[src/rtl/approx_product_accumulator_if.sv]
// Beat/result handshake bundle for approx_product_accumulator.
// master = upstream/downstream environment, slave = the accumulator itself.
interface approx_product_accumulator_if #(
   parameter int ACC_W = 24,
   parameter int CNT_W = 8
);
   logic [15:0]      z;
   logic             in_valid;
   logic             in_last;
   logic             in_ready;
   logic [ACC_W-1:0] acc_out;
   logic [CNT_W-1:0] cnt_out;
   logic             sat_out;
   logic             out_valid;
   logic             out_ready;

   modport master (
      output z, in_valid, in_last, out_ready,
      input  in_ready, acc_out, cnt_out, sat_out, out_valid
   );

   modport slave (
      input  z, in_valid, in_last, out_ready,
      output in_ready, acc_out, cnt_out, sat_out, out_valid
   );
endinterface

[src/rtl/approx_product_accumulator.sv]
// Saturating per-packet accumulator for 16-bit approximate-multiplier products.
// Two states: ACCUM takes one beat per cycle, DRAIN holds the result until consumed.
module approx_product_accumulator #(
   parameter int ACC_W = 24,
   parameter int CNT_W = 8
) (
   input logic                          clk,
   input logic                          rst,
   approx_product_accumulator_if.slave  bus
);

   generate
      if (ACC_W < 16 || ACC_W > 32) begin : g_bad_acc_w
         $error("approx_product_accumulator: ACC_W must be in 16..32");
      end
      if (CNT_W < 2 || CNT_W > 16) begin : g_bad_cnt_w
         $error("approx_product_accumulator: CNT_W must be in 2..16");
      end
   endgenerate

   localparam logic [0:0] ST_ACCUM = 1'b0;
   localparam logic [0:0] ST_DRAIN = 1'b1;

   logic [0:0]       state_q;

   // Running (in-flight) packet state
   logic [ACC_W-1:0] acc_q;
   logic [CNT_W-1:0] cnt_q;
   logic             sat_q;

   // Completed-packet result registers
   logic [ACC_W-1:0] res_acc_q;
   logic [CNT_W-1:0] res_cnt_q;
   logic             res_sat_q;

   logic             beat_fire;
   logic             drain_fire;
   logic [ACC_W:0]   sum_ext;
   logic             acc_clamp;
   logic             cnt_clamp;
   logic [ACC_W-1:0] acc_next;
   logic [CNT_W-1:0] cnt_next;
   logic             sat_next;

   // Handshake is decoded from state only, so in_valid/out_ready never reach in_ready/out_valid.
   assign bus.in_ready  = (state_q == ST_ACCUM);
   assign bus.out_valid = (state_q == ST_DRAIN);
   assign bus.acc_out   = res_acc_q;
   assign bus.cnt_out   = res_cnt_q;
   assign bus.sat_out   = res_sat_q;

   assign beat_fire  = bus.in_valid  && (state_q == ST_ACCUM);
   assign drain_fire = bus.out_ready && (state_q == ST_DRAIN);

   // NOTE: every always_comb output gets a default first so no path can infer a latch.
   always_comb begin
      sum_ext   = '0;
      acc_clamp = 1'b0;
      acc_next  = '0;
      cnt_clamp = 1'b0;
      cnt_next  = '0;
      sat_next  = 1'b0;

      // One extra bit of headroom catches the carry that signals a clamp.
      sum_ext   = {1'b0, acc_q} + (ACC_W+1)'(bus.z);
      acc_clamp = sum_ext[ACC_W];
      acc_next  = acc_clamp ? {ACC_W{1'b1}} : sum_ext[ACC_W-1:0];

      cnt_clamp = &cnt_q;
      cnt_next  = cnt_clamp ? cnt_q : cnt_q + CNT_W'(1);

      sat_next  = sat_q | acc_clamp | cnt_clamp;
   end

   // NOTE: sequential state uses non-blocking assignments so all registers update together.
   always_ff @(posedge clk or posedge rst) begin
      if (rst) begin
         state_q   <= ST_ACCUM;
         acc_q     <= '0;
         cnt_q     <= '0;
         sat_q     <= 1'b0;
         res_acc_q <= '0;
         res_cnt_q <= '0;
         res_sat_q <= 1'b0;
      end else begin
         case (state_q)
            ST_ACCUM: begin
               if (beat_fire) begin
                  if (bus.in_last) begin
                     res_acc_q <= acc_next;
                     res_cnt_q <= cnt_next;
                     res_sat_q <= sat_next;
                     acc_q     <= '0;
                     cnt_q     <= '0;
                     sat_q     <= 1'b0;
                     state_q   <= ST_DRAIN;
                  end else begin
                     acc_q     <= acc_next;
                     cnt_q     <= cnt_next;
                     sat_q     <= sat_next;
                  end
               end
            end
            ST_DRAIN: begin
               if (drain_fire) begin
                  state_q <= ST_ACCUM;
               end
            end
            default: state_q <= ST_ACCUM;
         endcase
      end
   end

   // Results must not move while downstream is stalling us.
   a_drain_stable: assert property (@(posedge clk) disable iff (rst)
      (state_q == ST_DRAIN && !bus.out_ready) |=>
         ($stable(res_acc_q) && $stable(res_cnt_q) && $stable(res_sat_q)
          && state_q == ST_DRAIN));

   // Running state is always empty while a result waits in DRAIN.
   a_drain_idle: assert property (@(posedge clk) disable iff (rst)
      (state_q == ST_DRAIN) |-> (acc_q == '0 && cnt_q == '0 && !sat_q));

endmodule

[src/flat_wrapper.sv]
// flat-port wrapper written by rule: the top's interface ports become plain ports
module approx_product_accumulator_flat 
#(
   parameter int ACC_W = 24,
   parameter int CNT_W = 8
)
  (clk, rst, bus_z, bus_in_valid, bus_in_last, bus_out_ready, bus_in_ready, bus_acc_out, bus_cnt_out, bus_sat_out, bus_out_valid);
  approx_product_accumulator_if #(.ACC_W(ACC_W), .CNT_W(CNT_W)) bus_i ();
  input logic clk;
  input logic rst;
  input wire logic [$bits(bus_i.z)-1:0] bus_z;
  input wire logic [$bits(bus_i.in_valid)-1:0] bus_in_valid;
  input wire logic [$bits(bus_i.in_last)-1:0] bus_in_last;
  input wire logic [$bits(bus_i.out_ready)-1:0] bus_out_ready;
  output wire logic [$bits(bus_i.in_ready)-1:0] bus_in_ready;
  output wire logic [$bits(bus_i.acc_out)-1:0] bus_acc_out;
  output wire logic [$bits(bus_i.cnt_out)-1:0] bus_cnt_out;
  output wire logic [$bits(bus_i.sat_out)-1:0] bus_sat_out;
  output wire logic [$bits(bus_i.out_valid)-1:0] bus_out_valid;
  assign bus_i.z = bus_z;
  assign bus_i.in_valid = bus_in_valid;
  assign bus_i.in_last = bus_in_last;
  assign bus_i.out_ready = bus_out_ready;
  assign bus_in_ready = bus_i.in_ready;
  assign bus_acc_out = bus_i.acc_out;
  assign bus_cnt_out = bus_i.cnt_out;
  assign bus_sat_out = bus_i.sat_out;
  assign bus_out_valid = bus_i.out_valid;
  approx_product_accumulator #(.ACC_W(ACC_W), .CNT_W(CNT_W)) u_core (.clk(clk), .rst(rst), .bus(bus_i));
endmodule
[config.mk]
export PLATFORM = asap7
export DESIGN_NAME = approx_product_accumulator_flat
export DESIGN_NICKNAME = d
export VERILOG_FILES = /design/src/rtl/approx_product_accumulator_if.sv /design/src/rtl/approx_product_accumulator.sv /design/src/flat_wrapper.sv
export SDC_FILE = /design/constraint.sdc
export NUM_CORES = 1
export LEC_CHECK = 0
export CORE_UTILIZATION = 60
export CORNER = WC
export DETAILED_ROUTE_END_ITERATION = 10
export DONT_BUFFER_PORTS = 1
export HOLD_SLACK_MARGIN = 15.0
export PLACE_DENSITY_LB_ADDON = 0.12
export SLEW_MARGIN = 20
export SYNTH_ARGS = -nofsm -noshare
export SYNTH_HDL_FRONTEND = slang
export SYNTH_SLANG_ARGS = --single-unit
[constraint.sdc]
# times in ps, capacitances in fF
create_clock -name clk -period 800 [get_ports clk]
set_clock_uncertainty 10 [all_clocks]
set_input_delay 40 -clock clk [delete_from_list [all_inputs] [get_ports clk]]
set_output_delay 40 -clock clk [all_outputs]
set_load 1 [all_outputs]
==> results of run 1 <==
[sequential cells by signal, summed over array words and instances, names as in the netlist]
| signal | flops |
|---|---|
| u_core.bus.sat_out | 1 |
| u_core.bus.cnt_out | 8 |
| u_core.bus.acc_out | 24 |
| u_core.bus.out_valid | 1 |
| u_core.sat_q | 1 |
| u_core.cnt_q | 8 |
| u_core.acc_q | 24 |
[worst max-delay path by stage]
stage | start | endpoint | slack, ps | cells past startpoint
after floorplan | u_core.acc_q[0] | u_core.acc_q[21] | 201 | 13
after global placement | u_core.acc_q[0] | u_core.bus.acc_out[2] | 179 | 11
after detailed placement | u_core.acc_q[0] | u_core.bus.acc_out[2] | 171 | 11
after CTS | u_core.acc_q[0] | u_core.acc_q[5] | 137 | 13
after global routing | u_core.acc_q[0] | u_core.acc_q[5] | 106 | 13
final | u_core.acc_q[0] | u_core.acc_q[0] | 131 | 13
[through the flow]
step	hold slack, ps	power [W]	cell area (µm²)
finish	22.3	0.000364	73.8
global placement	23.1	0.000302	69.1
global route	16.3	0.000379	73.8
detailed placement	23.2	0.000305	69.4
CTS	17.2	0.000364	73.7
floorplan	22.5	0.000291	69.4
[where the power goes]
group / switching, W / internal, W / total, W
registers: 0.0000205 / 0.000103 / 0.000124
clock network: 0.0000284 / 0.0000278 / 0.0000562
logic: 0.0000889 / 0.0000941 / 0.000183
[layer usage]
metal	up-vias	global-route usage [%]	routed length [µm]
M7	-	0	0
M6	0	0	0
M5	0	2.93	43
M4	47	3.15	147
M3	289	20.3	613
M2	2563	24.7	462
M1	1717	-	-
[cell usage in the layout (no fill, tap or decap), types with 3 or more instances in the layout]
cell type | Yosys | routed
XNOR2x2 | 25 | 25
XOR2x2 | 6 | 6
OR4x1 | 4 | 4
AOI211x1 | 3 | 3
AND3x1 | 14 | 14
MAJx2 | 7 | 7
AOI22x1 | 6 | 6
NOR2x1 | 20 | 20
AO22x1 | 3 | 3
OR3x1 | 17 | 17
OA211x2 | 21 | 21
OA22x2 | 5 | 5
NAND2x1 | 22 | 22
AO21x1 | 25 | 25
TIEHIx1 | 1 | 67
AND2x2 | 24 | 24
DFFASRHQNx1 | 67 | 67
OA21x2 | 24 | 24
AOI21x1 | 34 | 34
BUFx8 | 0 | 3
NAND3x1 | 3 | 3
AO32x1 | 5 | 5
OR2x2 | 14 | 14
INVx1 | 70 | 69
OAI22x1 | 5 | 5
BUFx2 | 20 | 47
AND4x1 | 4 | 4
OAI21x1 | 3 | 3
[worst max-delay path, stage by stage (launching register included)]
cell,delay [ps]
DFFASRHQNx1,119
INVx1,21
AND2x2,35
INVx1,18
FAx1,48
MAJx2,52
OA211x2,47
OA21x2,43
NOR3x2,35
OR2x6,78
AO21x1,44
BUFx2,31
AOI22x1,20
BUFx2,36
[layout make-up]
cell class,instances,area [µm²],area share [%]
Multi-Input combinational cell,311,35.1,47.6
Sequential cell,67,25.4,34.4
Timing Repair Buffer,42,3.21,4.35
Inverter,71,3.15,4.27
Tie cell,67,2.93,3.97
Tap cell,76,2.22,3.00
Clock buffer,14,1.59,2.15
Clock inverter,2,0.160,0.217
[kinds of logic after synthesis]
logic type                 Yosys count
AOI/OAI and AO/OA                  141
xor gates and xnor gates            33
adders and majority gates            8
buffers and inverters              100
DFF                                 67
other                                1
and+or+nand+nor                    129
[timing repair]
item                      4_1_cts  5_1_grt
setup buffers                   0        0
hold buffers                   35        1
hold endpoints to repair       71        1
==> results.py, run 1 <==
metrics = {
    "status": {
        "outcome": "complete, no violations",
    },
    "detailed_routing": {
        "via_per_inst": 7.10,
        "routedWlPerCell_um": 1.95,
        "num_vias": 4616,
        "first_pass_iters": 3,
        "drc": 0,
        "wirelength_mm": 1.27,
        "drt_iter0_drc": 116,
        "postRouteAntennaNets": 0,
    },
    "layout": {
        "area_delta_synth_final_pct": 10.9,
        "antenna_cells": 0,
        "layout-drive-gt1-share_pct": 34.1,
        "fillers": 571,
        "fin_nets": 591,
        "final_cells": 650,
        "utilization_pct": 68.6,
    },
    "critical_path": {
        "cp.required_ps": 866,
        "path_class": "reg2reg",
        "crit_fanout": 35,
        "start_kind": "flop",
        "worstReg2RegStart": "u_core.acc_q[0]",
        "ff2ff_setup_slack_ps": 131,
        "endpoint_kind": "flop",
        "crit_arrival_ps": 735,
        "r2r-end": "u_core.acc_q[0]",
        "reg2reg_depth": 13,
    },
    "grt": {
        "grt_pass1_wl_mm": 2.06,
        "grt.overflow.total": 0,
        "track_usage_pct": 10.4,
        "grt_pass1_vias": 4266,
        "grt_max_degree": 36,
    },
    "placed_design": {
        "gp_congestion": 0.559,
        "post-place-ws_ps": 171,
        "hpwl_um": 892,
        "dpl.cell_count": 598,
        "port_buffers": 0,
    },
    "synth": {
        "ys_async_sr_fraction_pct": 100,
        "synth_cell_types": 45,
        "synth.avg_cell_area_um2": 0.139,
        "synthTopCellsByCount": "INVx1 (70), DFFASRHQNx1 (67), AOI21x1 (34)",
        "ys_seq_area_share_pct": 38.2,
        "syn_area_um2": 66.5,
        "yosys_warnings": 1,
        "yosys.area_share.simple_pct": 18.2,
        "synthAdderAreaFrac_pct": 1.69,
        "yosysTopAreaCell": "DFFASRHQNx1",
        "synth_compound_area_share_pct": 24.9,
        "synthFlopType": "DFFASRHQNx1",
        "ys_ff_latch": 67,
        "synthCells": 479,
        "yosys-top-cells-area": "DFFASRHQNx1 (38%), XNOR2x2 (6.0%), AOI21x1 (6.0%)",
        "synth_comb_area_leader": "compound AO/OA/AOI/OAI gates",
        "synth.most_common_cell": "INVx1",
        "yosysTopAreaCellShare_pct": 38.2,
        "yosys.area_share.xor_xnor_pct": 8.00,
    },
    "floorplan": {
        "die_h_um": 12.5,
        "start_util_pct": 61.9,
        "die_area_um2": 157,
        "fp.dieW_um": 12.5,
        "num_io_pins": 56,
        "rows": 38,
        "core_um2": 107,
    },
    "sta": {
        "hold_viol_final": 0,
        "period_needed_ps": 669,
        "setup_viol": 0,
        "maxSlewHeadroom_pct": 29.4,
        "fmax_ghz": 1.49,
        "finalWorstSetupSlack_ps": 131,
        "fin_setup_tns_ps": 0,
        "rsz0062_at_grt": "no",
        "drv_slew": 0,
        "period_share_pct": 83.6,
        "tightestPinTransition_ps": 226,
    },
    "pwr": {
        "leakage_nw": 692,
        "power_density_nw_per_um2": 4930,
        "vdd_ir_drop_max_v": 0.00278,
    },
    "worst_hold_path": {
        "min_to": "u_core.acc_q[16]",
        "hold_path.class": "in2reg",
        "min-delay-start": "bus_z[15]",
        "whs_path_depth": 4,
    },
    "clocking": {
        "clk_transition_reported_paths_ps": 55,
        "ctsResizeCount": 0,
        "clock_path_buffers": 2,
        "cts_buffers": 9,
        "cts-root-buf": "BUFx2",
        "cts_tree": "done",
        "worstSkewPairLatency_ps": 99,
        "clock-sinks": 67,
        "cts_max_level": 3,
    },
    "run": {
        "drv_cap": 0,
    },
}
(Power assumes the default switching activity.)
==> run 2: changes to the inputs <==
--- a/config.mk
+++ b/config.mk
@@ -5,6 +5,7 @@
 export SDC_FILE = /design/constraint.sdc
 export NUM_CORES = 1
 export LEC_CHECK = 0
+export ABC_AREA = 1
 export CORE_UTILIZATION = 60
 export CORNER = WC
 export DETAILED_ROUTE_END_ITERATION = 10
==> constraint.sdc (replaced) <==
# times in ps, capacitances in fF
create_clock -name clk -period 620 [get_ports clk]
set_clock_uncertainty 10 [all_clocks]
set_input_delay 31 -clock clk [delete_from_list [all_inputs] [get_ports clk]]
set_output_delay 31 -clock clk [all_outputs]
set_load 1 [all_outputs]
==> results.py, run 2 <==
metrics = {
    "synth": {
        "synth.most_common_cell": "INVx1",
        "yosys_warnings": 1,
        "synthFlopType": "DFFASRHQNx1",
        "yosysTopAreaCellShare_pct": 36.3,
        "yosysTopAreaCell": "DFFASRHQNx1",
        "synth.avg_cell_area_um2": 0.126,
        "ys_async_sr_fraction_pct": 100,
        "ys_ff_latch": 67,
        "synthCells": 557,
        "synth_cell_types": 28,
        "yosys-top-cells-area": "DFFASRHQNx1 (36%), NOR2x1 (11%), AOI21x1 (9.5%)",
        "ys_seq_area_share_pct": 36.3,
        "syn_area_um2": 69.9,
        "synthTopCellsByCount": "INVx1 (114), NOR2x1 (86), DFFASRHQNx1 (67)",
    },
    "clocking": {
        "clock-sinks": 67,
        "cts-root-buf": "BUFx4",
        "clk_transition_reported_paths_ps": 36,
        "cts_tree": "done",
        "worstSkewPairLatency_ps": 91,
        "clock_path_buffers": 2,
        "cts_max_level": 3,
        "cts_buffers": 9,
    },
    "grt": {
        "grt_pass1_wl_mm": 2.10,
        "track_usage_pct": 9.75,
        "grt_max_degree": 58,
        "grt_pass1_vias": 4640,
        "grt.overflow.total": 0,
    },
    "placed_design": {
        "gp_congestion": 0.563,
        "port_buffers": 0,
        "dpl.cell_count": 690,
        "hpwl_um": 932,
    },
    "detailed_routing": {
        "via_per_inst": 6.45,
        "num_vias": 4722,
        "routedWlPerCell_um": 1.69,
        "first_pass_iters": 3,
        "postRouteAntennaNets": 0,
        "drt_iter0_drc": 72,
        "drc": 0,
        "wirelength_mm": 1.24,
    },
    "floorplan": {
        "die_h_um": 12.8,
        "start_util_pct": 61.8,
        "fp.dieW_um": 12.8,
        "core_um2": 113,
        "die_area_um2": 164,
        "num_io_pins": 56,
        "rows": 39,
    },
    "critical_path": {
        "path_class": "reg2reg",
        "cp.required_ps": 670,
        "worstReg2RegStart": "u_core.acc_q[0]",
        "r2r-end": "u_core.bus.acc_out[20]",
        "critPathLaunch": "u_core.acc_q[0]",
        "crit_end": "u_core.bus.acc_out[20]",
        "crit_arrival_ps": 636,
        "ff2ff_setup_slack_ps": 34,
        "crit_fanout": 6,
        "start_kind": "flop",
        "reg2reg_depth": 13,
        "endpoint_kind": "flop",
    },
    "sta": {
        "maxSlewHeadroom_pct": 27.4,
        "period_needed_ps": 586,
        "rsz0062_at_grt": "no",
        "hold_viol_final": 0,
        "tightestPinTransition_ps": 232,
        "fmax_ghz": 1.71,
        "hold_ws_ps": 17.5,
        "drv_slew": 0,
        "setup_viol": 0,
        "fin_setup_tns_ps": 0,
        "period_share_pct": 94.4,
    },
    "status": {
        "outcome": "complete, no violations",
    },
    "layout": {
        "utilization_pct": 69.2,
        "layout-drive-gt1-share_pct": 18.0,
        "final_common_cell": "INVx1",
        "final_cells": 732,
        "fin_nets": 671,
        "most-common-layout-cells": "INVx1 (112), NOR2x1 (86), DFFASRHQNx1 (67), TIEHIx1 (67), AOI21x1 (57)",
        "area_delta_synth_final_pct": 11.9,
        "antenna_cells": 0,
    },
    "worst_hold_path": {
        "hold_path.class": "in2reg",
    },
    "pwr": {
        "leakage_nw": 759,
        "power_density_nw_per_um2": 5730,
        "vdd_ir_drop_max_v": 0.00342,
    },
    "run": {
        "drv_cap": 0,
    },
}
[run 2: cell types whose count changed in the layout (fill, tap and decap cells not counted), sizes merged, moves of 20 or more]
cell,before,now
AOI21,34,57
INV,73,119
NAND2,22,50
NOR2,20,86
OA211,21,1
OAI21,3,40
[run 2: area by class of cell]
type                       count  area [µm²]
multi-input combinational    359        38.3
fill                         591        34.9
sequential                    67        25.4
inverter                     115        5.09
tie                           67        2.93
timing repair buffer          30        2.45
tap                           78        2.27
clock buffer                  12        1.50
clock inverter                 4       0.365
[run 2: per-layer routing]
metal | up-vias | wire length, µm | global-route usage, % | share of wire [%]
M7 | - | 0 | 0 | 0
M4 | 38 | 110 | 2.43 | 8.9
M1 | 1840 | - | - | -
M3 | 231 | 638 | 20.8 | 52
M6 | 0 | 0 | 0 | 0
M5 | 0 | 41 | 2.66 | 3.3
M2 | 2613 | 448 | 21.6 | 36
[run 2: report_power, final]
part	switching, W	internal [W]
logic	0.000137	0.0000975
registers	0.0000194	0.000119
clock network	0.0000375	0.0000380
total	0.000194	0.000254
[run 2: worst min path at each step]
stage / end / from / slack (ps) / depth (start not counted)
2_1_floorplan: u_core.bus.out_valid / bus_out_ready / 14 / 1
3_3_place_gp: u_core.bus.out_valid / bus_out_ready / 14 / 1
3_5_place_dp: u_core.bus.out_valid / bus_out_ready / 15 / 1
4_1_cts: u_core.bus.acc_out[11] / bus_z[11] / 16 / 4
5_1_grt: u_core.bus.acc_out[5] / bus_z[5] / 15 / 4
6_report: u_core.bus.acc_out[11] / bus_z[11] / 17 / 4
[run 2: worst max-delay path, cell delays in order (launching register included)]
cell and delay [ps]:
DFFASRHQNx1 115, INVx1 27, NAND2x1 26, FAx1 58, NAND3x1 35, NAND2x1 32, NAND2x1 26, AOI21x1 40
OAI21x1 42, BUFx6f 45, OAI21x1 21, OAI21x1 21, NAND2x1 24, BUFx2 29
[run 2: logic make-up after synthesis]
group	Yosys count	synth area share, %
buffers and inverters	130	8.88
adders and majority gates	2	0.479
xor gates and xnor gates	29	6.65
AOI/OAI and AO/OA	140	23.3
and+or+nand+nor	188	24.3
DFF	67	36.3
other	1	0.0625
[run 2: stage by stage]
stage | area [µm²] | total power, W | worst slack (ps)
CTS | 78.2 | 0.000451 | 6.75
global route | 78.3 | 0.000469 | 6.22
floorplan | 72.8 | 0.000351 | 85.3
detailed placement | 74.4 | 0.000373 | 16.8
finish | 78.3 | 0.000449 | 34.5
global placement | 74.4 | 0.000370 | 29.5
[run 2: repair_timing]
action	in CTS	in global routing
hold buffers	25	0
setup buffers	0	1
hold endpoints to repair	75	0
endpoints found under the setup margin	0	17
==> run 3: changes to the inputs <==
--- a/config.mk
+++ b/config.mk
@@ -5,9 +5,9 @@
 export SDC_FILE = /design/constraint.sdc
 export NUM_CORES = 1
 export LEC_CHECK = 0
-export ABC_AREA = 1
 export CORE_UTILIZATION = 60
 export CORNER = WC
+export CTS_CLUSTER_DIAMETER = 5
 export DETAILED_ROUTE_END_ITERATION = 10
 export DONT_BUFFER_PORTS = 1
 export HOLD_SLACK_MARGIN = 15.0
==> results.py, run 3 (synthesized netlist as in run 1, its figures left out) <==
metrics = {
    "run": {
        "drv_cap": 0,
    },
    "grt": {
        "grt_max_degree": 45,
        "track_usage_pct": 10.1,
        "grt_pass1_wl_mm": 2.03,
        "grt.overflow.total": 0,
        "grt_pass1_vias": 4289,
    },
    "clocking": {
        "cts_tree": "done",
        "postCtsSetupRepairBufs": 0,
        "cts_max_level": 3,
        "clock-sinks": 67,
        "worstSkewPairLatency_ps": 97,
        "cts_buffers": 9,
        "clk_transition_reported_paths_ps": 53,
        "clock_path_buffers": 2,
        "cts-root-buf": "BUFx2",
    },
    "detailed_routing": {
        "top_layer_used": "M5",
        "drt_iter0_drc": 154,
        "drc": 0,
        "dr_wl_m3_um": 614,
        "routedWlPerCell_um": 1.92,
        "first_pass_iters": 4,
        "via_per_inst": 7.19,
        "postRouteAntennaNets": 0,
        "wl_m2_um": 473,
        "num_vias": 4759,
        "m4WireLength_um": 141,
        "wirelength_mm": 1.27,
    },
    "pwr": {
        "switching_share_pct": 38.1,
        "p_int_w": 0.000284,
        "total_power_w": 0.000460,
        "leakage_nw": 697,
        "combPwrFrac_pct": 52.0,
        "power_switching_w": 0.000175,
        "vdd_ir_drop_max_v": 0.00336,
        "clockPowerShare_pct": 13.4,
        "power_density_nw_per_um2": 6190,
        "pwr-share-seq_pct": 34.6,
    },
    "layout": {
        "final_cells": 662,
        "final_common_cell": "INVx1",
        "final-seq-area_um2": 25.4,
        "area_delta_synth_final_pct": 11.8,
        "antenna_cells": 0,
        "fillers": 583,
        "multiInputGateArea_um2": 35.2,
        "layout-drive-gt1-share_pct": 35.5,
        "fin_nets": 604,
        "most-common-layout-cells": "INVx1 (69), DFFASRHQNx1 (67), TIEHIx1 (67), BUFx2 (63), AOI21x1 (34)",
    },
    "placed_design": {
        "gp_congestion": 0.548,
        "post-place-ws_ps": 11.3,
        "hpwl_um": 901,
        "dpl.cell_count": 605,
        "port_buffers": 0,
    },
    "critical_path": {
        "crit_fanout": 17,
        "worstReg2RegStart": "u_core.acc_q[0]",
        "reg2reg_depth": 11,
        "crit_arrival_ps": 658,
        "endpoint_kind": "flop",
        "start_kind": "flop",
        "ff2ff_setup_slack_ps": 19,
        "path_class": "reg2reg",
        "cp.required_ps": 676,
        "r2r-end": "u_core.bus.acc_out[21]",
    },
    "sta": {
        "fmax_ghz": 1.66,
        "period_share_pct": 97.0,
        "tightestPinTransition_ps": 182,
        "hold_viol_final": 0,
        "finalWorstSetupSlack_ps": 18.5,
        "period_needed_ps": 601,
        "drv_slew": 0,
        "hold_ws_ps": 20.3,
        "maxSlewHeadroom_pct": 43.1,
        "setup_viol": 0,
        "fin_setup_tns_ps": 0,
        "rsz0062_at_grt": "no",
    },
    "floorplan": {
        "rows": 38,
        "die_area_um2": 157,
        "core_um2": 107,
        "die_h_um": 12.5,
        "fp.dieW_um": 12.5,
        "start_util_pct": 61.9,
        "num_io_pins": 56,
    },
    "worst_hold_path": {
        "hold_path.class": "in2reg",
        "whs_path_depth": 5,
        "min-delay-start": "bus_z[14]",
        "min_to": "u_core.bus.acc_out[15]",
    },
    "status": {
        "outcome": "complete, no violations",
    },
}
## run 3: power by group through the flow
stage,combinational (W),sequential [W],clock (W)
floorplan,0.000217,0.000158,0
global placement,0.000231,0.000162,0
detailed placement,0.000234,0.000162,0
CTS,0.000239,0.000159,0.0000623
global route,0.000252,0.000162,0.0000652
finish,0.000239,0.000159,0.0000616
## run 3: stage by stage
step | cell area [µm²] | util (%)
3_3_place_gp | 69.8 | 64.9
4_1_cts | 73.9 | 68.7
6_report | 74.4 | 69.2
5_1_grt | 74.4 | 69.2
3_5_place_dp | 69.8 | 64.9
2_1_floorplan | 69.4 | -
## run 3: timing repair
item / 4_1_cts / 5_1_grt
endpoints found under the setup margin: 0 / 14
hold endpoints to repair: 94 / 13
hold buffers: 36 / 5
## run 3: area by class of cell
cell class	instances	share of cell area [%]
Tap cell	76	2.98
Sequential cell	67	34.2
Clock buffer	14	1.82
Clock inverter	1	0.0980
Timing Repair Buffer	54	5.41
Tie cell	67	3.94
Multi-Input combinational cell	312	47.4
Inverter	71	4.23
## run 3: how the worst max path moves through the flow
stage / start / end / slack, ps / depth (start not counted)
2_1_floorplan: u_core.acc_q[0] / u_core.acc_q[21] / 21 / 13
3_3_place_gp: u_core.acc_q[0] / u_core.bus.acc_out[2] / 18 / 11
3_5_place_dp: u_core.acc_q[0] / u_core.bus.acc_out[2] / 11 / 11
4_1_cts: u_core.acc_q[0] / u_core.bus.acc_out[2] / 0.9 / 11
5_1_grt: u_core.acc_q[0] / u_core.bus.acc_out[21] / 4 / 11
6_report: u_core.acc_q[0] / u_core.bus.acc_out[21] / 19 / 11
## run 3: critical path, cell delays in order (launching register included)
cell	delay, ps
DFFASRHQNx1	103
INVx1	18
AND2x2	35
INVx1	19
FAx1	48
MAJx2	52
OA211x2	47
OA21x2	43
NOR3x2	37
OR2x4	87
NAND3x1	28
OA211x2	42
## run 3: per-layer routing
metal | global-route usage, % | vias to the layer above
M2 | 23.9 | 2676
M3 | 20.1 | 296
M5 | 2.80 | 0
M6 | 0 | 0
M7 | 0 | -
M4 | 3.07 | 44
M1 | - | 1743
